--- config.mk ---
export PLATFORM = ihp-sg13g2
export DESIGN_NAME = sha3_digest_serializer
export DESIGN_NICKNAME = d
export VERILOG_FILES = /design/src/rtl/sha3_pkg.sv /design/src/rtl/sha3_digest_serializer.sv
export SDC_FILE = /design/constraint.sdc
export NUM_CORES = 1
export LEC_CHECK = 0
export BUFFER_PORTS_ARGS = -buffer_cell sg13g2_buf_2
export CAP_MARGIN = 20
export CORE_AREA = 18 18 543 546
export DETAILED_ROUTE_END_ITERATION = 10
export DIE_AREA = 0 0 561 564
export PLACE_DENSITY = 0.43
export SLEW_MARGIN = 5
export SYNTH_ARGS = -nofsm -noshare
export SYNTH_HDL_FRONTEND = slang
export SYNTH_SLANG_ARGS = --single-unit
--- constraint.sdc ---
create_clock -name ACLK -period 2.75 [get_ports ACLK]
set_input_delay 0.275 -clock ACLK [delete_from_list [all_inputs] [get_ports ACLK]]
set_output_delay 0.275 -clock ACLK [all_outputs]
set_load 0.05 [all_outputs]
--- src/rtl/sha3_pkg.sv ---
`default_nettype none
// ============================================================================
// Package     : sha3_pkg
// Description : Shared types and helpers for the SHA3 digest serializer:
//               variant id, Keccak state layout, digest sizing, lane byte
//               swap and digest extraction from the final state.
// Revision    : 1.0 - initial release
// ============================================================================
package sha3_pkg;

  typedef enum logic [1:0] {
    SHA3_224 = 2'd0,
    SHA3_256 = 2'd1,
    SHA3_384 = 2'd2,
    SHA3_512 = 2'd3
  } sha3_id_t;

  typedef logic [0:4][0:4][63:0] keccak_state_t;

  typedef enum logic [0:0] {
    ST_IDLE = 1'b0,
    ST_SEND = 1'b1
  } ser_state_t;

  localparam int unsigned DIGEST_LANES_MAX = 8;
  localparam int unsigned DIGEST_BITS_MAX  = DIGEST_LANES_MAX * 64;

  // Digest length in bits for each variant.
  function automatic int unsigned digest_bits(sha3_id_t id);
    int unsigned bits;
    case (id)
      SHA3_224: bits = 224;
      SHA3_256: bits = 256;
      SHA3_384: bits = 384;
      default:  bits = 512;
    endcase
    return bits;
  endfunction

  // Reverse byte order of a lane: raw byte0 (LSB) becomes the MSB.
  function automatic logic [63:0] bswap64(logic [63:0] lane);
    logic [63:0] r;
    r = '0;
    for (int i = 0; i < 8; i++) begin
      r[8*i +: 8] = lane[56-8*i +: 8];
    end
    return r;
  endfunction

  // Lanes 0..7 (lane k = st[k%5][k/5]) byte-swapped and packed MSB-first.
  function automatic logic [DIGEST_BITS_MAX-1:0] extract_digest(keccak_state_t st);
    logic [DIGEST_BITS_MAX-1:0] d;
    d = '0;
    for (int k = 0; k < int'(DIGEST_LANES_MAX); k++) begin
      d[int'(DIGEST_BITS_MAX)-1-64*k -: 64] = bswap64(st[k%5][k/5]);
    end
    return d;
  endfunction

endpackage
`default_nettype wire

--- src/rtl/sha3_digest_serializer.sv ---
`default_nettype none
// ============================================================================
// Module      : sha3_digest_serializer
// Description : Captures the final Keccak state, extracts the byte-swapped
//               digest lanes for the selected SHA3 variant and streams the
//               digest as WIDTH-bit beats (valid/ready/last), MSB first.
//               Optional macro DIGEST_ZEROIZE_EN clears the digest buffer
//               when the last beat transfers and forces m_data to zero
//               whenever m_valid is low.
// Revision    : 1.0 - initial release
// ============================================================================
module sha3_digest_serializer
  import sha3_pkg::*;
#(
  parameter int unsigned WIDTH  = 16,
  parameter int unsigned LANE_W = 64
) (
  input  logic             ACLK,
  input  logic             ARESET,
  input  logic             s_valid,
  output logic             s_ready,
  input  logic [1:0]       s_id,
  input  keccak_state_t    s_state,
  output logic [WIDTH-1:0] m_data,
  output logic             m_valid,
  input  logic             m_ready,
  output logic             m_last
);

  localparam int unsigned BUF_W = DIGEST_LANES_MAX * LANE_W;
  localparam int unsigned CNT_W = $clog2(BUF_W / WIDTH);

  // Index of the final beat for a variant; the counter stops here.
  function automatic logic [CNT_W-1:0] last_beat(sha3_id_t id);
    return CNT_W'(digest_bits(id) / WIDTH - 1);
  endfunction

  ser_state_t       state_q, state_d;
  logic [CNT_W-1:0] cnt_q, cnt_d;
  sha3_id_t         id_q, id_d;
  logic [BUF_W-1:0] buf_q, buf_d;
  logic             s_ready_q, s_ready_d;
  logic             m_valid_q, m_valid_d;
  logic             m_last_q, m_last_d;

  logic             w_take;
  logic             w_xfer;
  logic [BUF_W-1:0] w_shifted;
  logic [WIDTH-1:0] w_word;

  assign w_take = s_valid && s_ready_q;
  assign w_xfer = m_valid_q && m_ready;

  // Next-state logic: capture in IDLE, advance beat counter on each transfer.
  always_comb begin
    state_d = state_q;
    cnt_d   = cnt_q;
    id_d    = id_q;
    buf_d   = buf_q;
    case (state_q)
      ST_IDLE: begin
        if (w_take) begin
          state_d = ST_SEND;
          buf_d   = extract_digest(s_state);
          id_d    = sha3_id_t'(s_id);
          cnt_d   = '0;
        end
      end
      ST_SEND: begin
        if (w_xfer) begin
          if (cnt_q == last_beat(id_q)) begin
            // Counter parks on the last beat so the idle output keeps that word.
            state_d = ST_IDLE;
`ifdef DIGEST_ZEROIZE_EN
            buf_d   = '0;
`endif
          end else begin
            cnt_d = cnt_q + 1'b1;
          end
        end
      end
      default: state_d = ST_IDLE;
    endcase
    s_ready_d = (state_d == ST_IDLE);
    m_valid_d = (state_d == ST_SEND);
    m_last_d  = (state_d == ST_SEND) && (cnt_d == last_beat(id_d));
  end

  // State, counter, buffer and handshake outputs registered with sync reset.
  always_ff @(posedge ACLK) begin
    if (ARESET) begin
      state_q   <= ST_IDLE;
      cnt_q     <= '0;
      id_q      <= SHA3_224;
      buf_q     <= '0;
      s_ready_q <= 1'b0;
      m_valid_q <= 1'b0;
      m_last_q  <= 1'b0;
    end else begin
      state_q   <= state_d;
      cnt_q     <= cnt_d;
      id_q      <= id_d;
      buf_q     <= buf_d;
      s_ready_q <= s_ready_d;
      m_valid_q <= m_valid_d;
      m_last_q  <= m_last_d;
    end
  end

  // Current beat: the word at bit offset cnt*WIDTH from the digest MSB.
  always_comb begin
    w_shifted = buf_q << (32'(cnt_q) * WIDTH);
    w_word    = w_shifted[BUF_W-1 -: WIDTH];
  end

`ifdef DIGEST_ZEROIZE_EN
  assign m_data = m_valid_q ? w_word : '0;
`else
  assign m_data = w_word;
`endif
  assign s_ready = s_ready_q;
  assign m_valid = m_valid_q;
  assign m_last  = m_last_q;

endmodule
`default_nettype wire
==> results.json <==
{
  "status": "finished with violations",
  "failed_checks": "max-fanout violations",
  "setup_violations": 0,
  "synth_top_area_share_pct": 54.29,
  "drive_gt1_share_pct": 17.21,
  "ys_warn_count": 1,
  "ctsLongestPathBuffers": 3,
  "taps": 0,
  "crit_type": "reg2out",
  "power.density_mw_per_mm2": 317.6,
  "synth-seq-cells": 522,
  "critPathRequiredTime_ns": 2.48,
  "fp-row-count": 139,
  "area_growth_pct": 36.34,
  "initial_utilization_pct": 17.09,
  "end_kind": "output port",
  "period_minus_slack_ns": 2.444,
  "regArea_mm2": 0.02557,
  "antenna_cells": 0,
  "worst_slew_pin_slew_ns": 0.4607,
  "h-tree-depth": 4,
  "hpwl_um": 137600,
  "numCtsBuffers": 83,
  "fillCellCount": 19070,
  "drt-initial-drc-count": 827,
  "leakagePower_nw": 13540,
  "fin_skew_ns": 0.009240,
  "drv_cap": 0,
  "multi_input_area_mm2": 0.01917,
  "synth.distinct_cells": 33,
  "cp.arrival_ns": 2.17,
  "rsz0062_at_grt": "no",
  "post-route-util_pct": 23.30,
  "coreArea_mm2": 0.2757,
  "synth_area_per_cell_um2": 18.63,
  "path_clk_slew_ns": 0.03,
  "drt_first_pass_iters": 4,
  "yosysSeqAreaShare_pct": 54.29,
  "synth_area_leaders": "dfrbpq_1, nand2_1, mux4_1, a21oi_1, buf_2",
  "antenna_left": 0,
  "wl_per_cell_um": 40.14,
  "slew_headroom_pct": 81.63,
  "critPathBufInv": 4,
  "crit_slowest_cell": "mux4_1",
  "drv_slew": 0,
  "port-buffer-count": 536,
  "routabilityCongestion": 0.5463,
  "fin_crit_sh_pct": 88.89,
  "globalRouteOverflowTotal": 0,
  "cts_tree": "done",
  "drv_fanout": 1,
  "die_y_um": 564,
  "synth_area_mm2": 0.04711,
  "antenna_found_initial": 15,
  "hold_violations": 0,
  "dieArea_mm2": 0.3164,
  "cts-root-buf": "buf_16",
  "synth.most_common_cell": "nand2_1",
  "pin_count": 1625,
  "yosys.area.top_type": "dfrbpq_1",
  "ir_worst_vdd_uv": 15080,
  "drt_wl_total_um": 161600,
  "ys.flop_type": "dfrbpq_1",
  "setup.worst_path.start_class": "register",
  "nets": 5618,
  "pre_cts_slack_ns": 0.4248,
  "hold_class": "in2reg",
  "grtUsageTotal_pct": 6.439,
  "path_cells": "buf_4 > buf_2 > buf_1 > mux4_1 > mux4_1 > mux2_1 > buf_2",
  "slowest_delay_ns": 0.35,
  "grt_pass1_vias": 24160,
  "timing.fmax_mhz": 409.1,
  "critPathTopFamily": "buffers and inverters",
  "grt_max_degree": 17,
  "grt_pass1_wl_um": 217000,
  "finalSetupTns_ns": 0,
  "yosys-top-cells-count": "nand2_1, dfrbpq_1, a21oi_1",
  "numClockSinks": 522,
  "worst-path-max-fanout": 8,
  "drc": 0,
  "vias_per_cell": 5.423,
  "clk-insertion-delay-late_ns": 0.36,
  "fp.dieW_um": 561,
  "synthCells": 2528,
  "layout_setup_ws_ns": 0.3055,
  "routed-via-count": 21840
}
## through the flow
| step | total power, mW | instances | area (µm²) | hold slack [ns] |
|---|---|---|---|---|
| final | 20.40 | 4027 | 64220 | 0.1037 |
| after global routing | 21.02 | 4027 | 64220 | -0.0009358 |
| after CTS | 20.49 | 3959 | 63100 | 0.00009348 |
| after detailed placement | 12.56 | 3704 | 56120 | 0.2893 |
| after global placement | 12.55 | 3704 | 56120 | 0.2859 |
| after floorplan | 11.80 | 3049 | 50890 | 0.2751 |
## power breakdown
part           internal (mW)  switching [mW]
registers               10.8           0.121
clock network           5.15            2.60
logic                  0.820           0.928
## cell families after synthesis
family                    after synthesis  synth area share (%)
AOI/OAI and AO/OA                     523                 10.13
xor gates and xnor gates                3               0.09244
buffers and inverters                 227                 5.011
DFF                                   522                 54.29
muxes                                 181                 13.76
other                                   1               0.01541
and+or+nand+nor                      1071                 16.71
## what timing repair did
item,CTS,global route
endpoints found under the setup margin,3,13
hold buffers,155,68
setup buffers,0,0
resized for setup,2,6
endpoints found under the hold margin,155,68
## area by class of cell
| type | count | area share [%] |
|---|---|---|
| clock buffer | 98 | 6.888 |
| clock inverter | 2 | 0.01978 |
| inverter | 4 | 0.03390 |
| multi-input combinational | 1778 | 29.85 |
| sequential | 522 | 39.82 |
| tie | 522 | 5.899 |
| timing repair buffer | 1101 | 17.49 |
## path summary, 6_finish.rpt
kind	end	cells after the start	slack [ns]	from
setup / recovery	m_data[10]	7	0.31	cnt_q[0]
hold / removal	buf_q[450]	3	0.10	s_state[1594]
hold reg to reg	buf_q[247]	2	0.29	buf_q[247]
setup reg to reg	buf_q[466]	8	0.90	m_valid
## registers in the layout (all words and copies together), names as in the netlist
signal   cells
m_last       1
s_ready      1
cnt_q        5
m_valid      1
id_q         2
buf_q      512
## metal layers
layer,vias up,part of all wire [%],routed length (µm),track usage (%)
Metal1,11660,-,-,-
Metal2,9992,47,75250,13.28
Metal3,156,53,85110,12.48
Metal4,28,0.66,1066,0
Metal5,-,0.14,224,0
## layout by cell type (no fill, tap or decap), drive strengths merged, types with 6 or more instances in the layout
cell type and n:
nand2 1028, tiehi 522, dfrbpq 522, a21oi 514
mux4 160, and2 8, buf 976, nor2 12
inv 6, mux2 21, dlygate4sd3 223
## worst register-to-register path: cells and delay by family, from the launching register on
| family | cells | stage delay, ns |
|---|---|---|
| flip-flops | 1 | 0.21 |
| AND/OR/NAND/NOR | 2 | 0.58 |
| AO/OA/AOI/OAI | 1 | 0.09 |
| buffers and inverters | 5 | 0.84 |
Power figures use the tool's default switching activity.
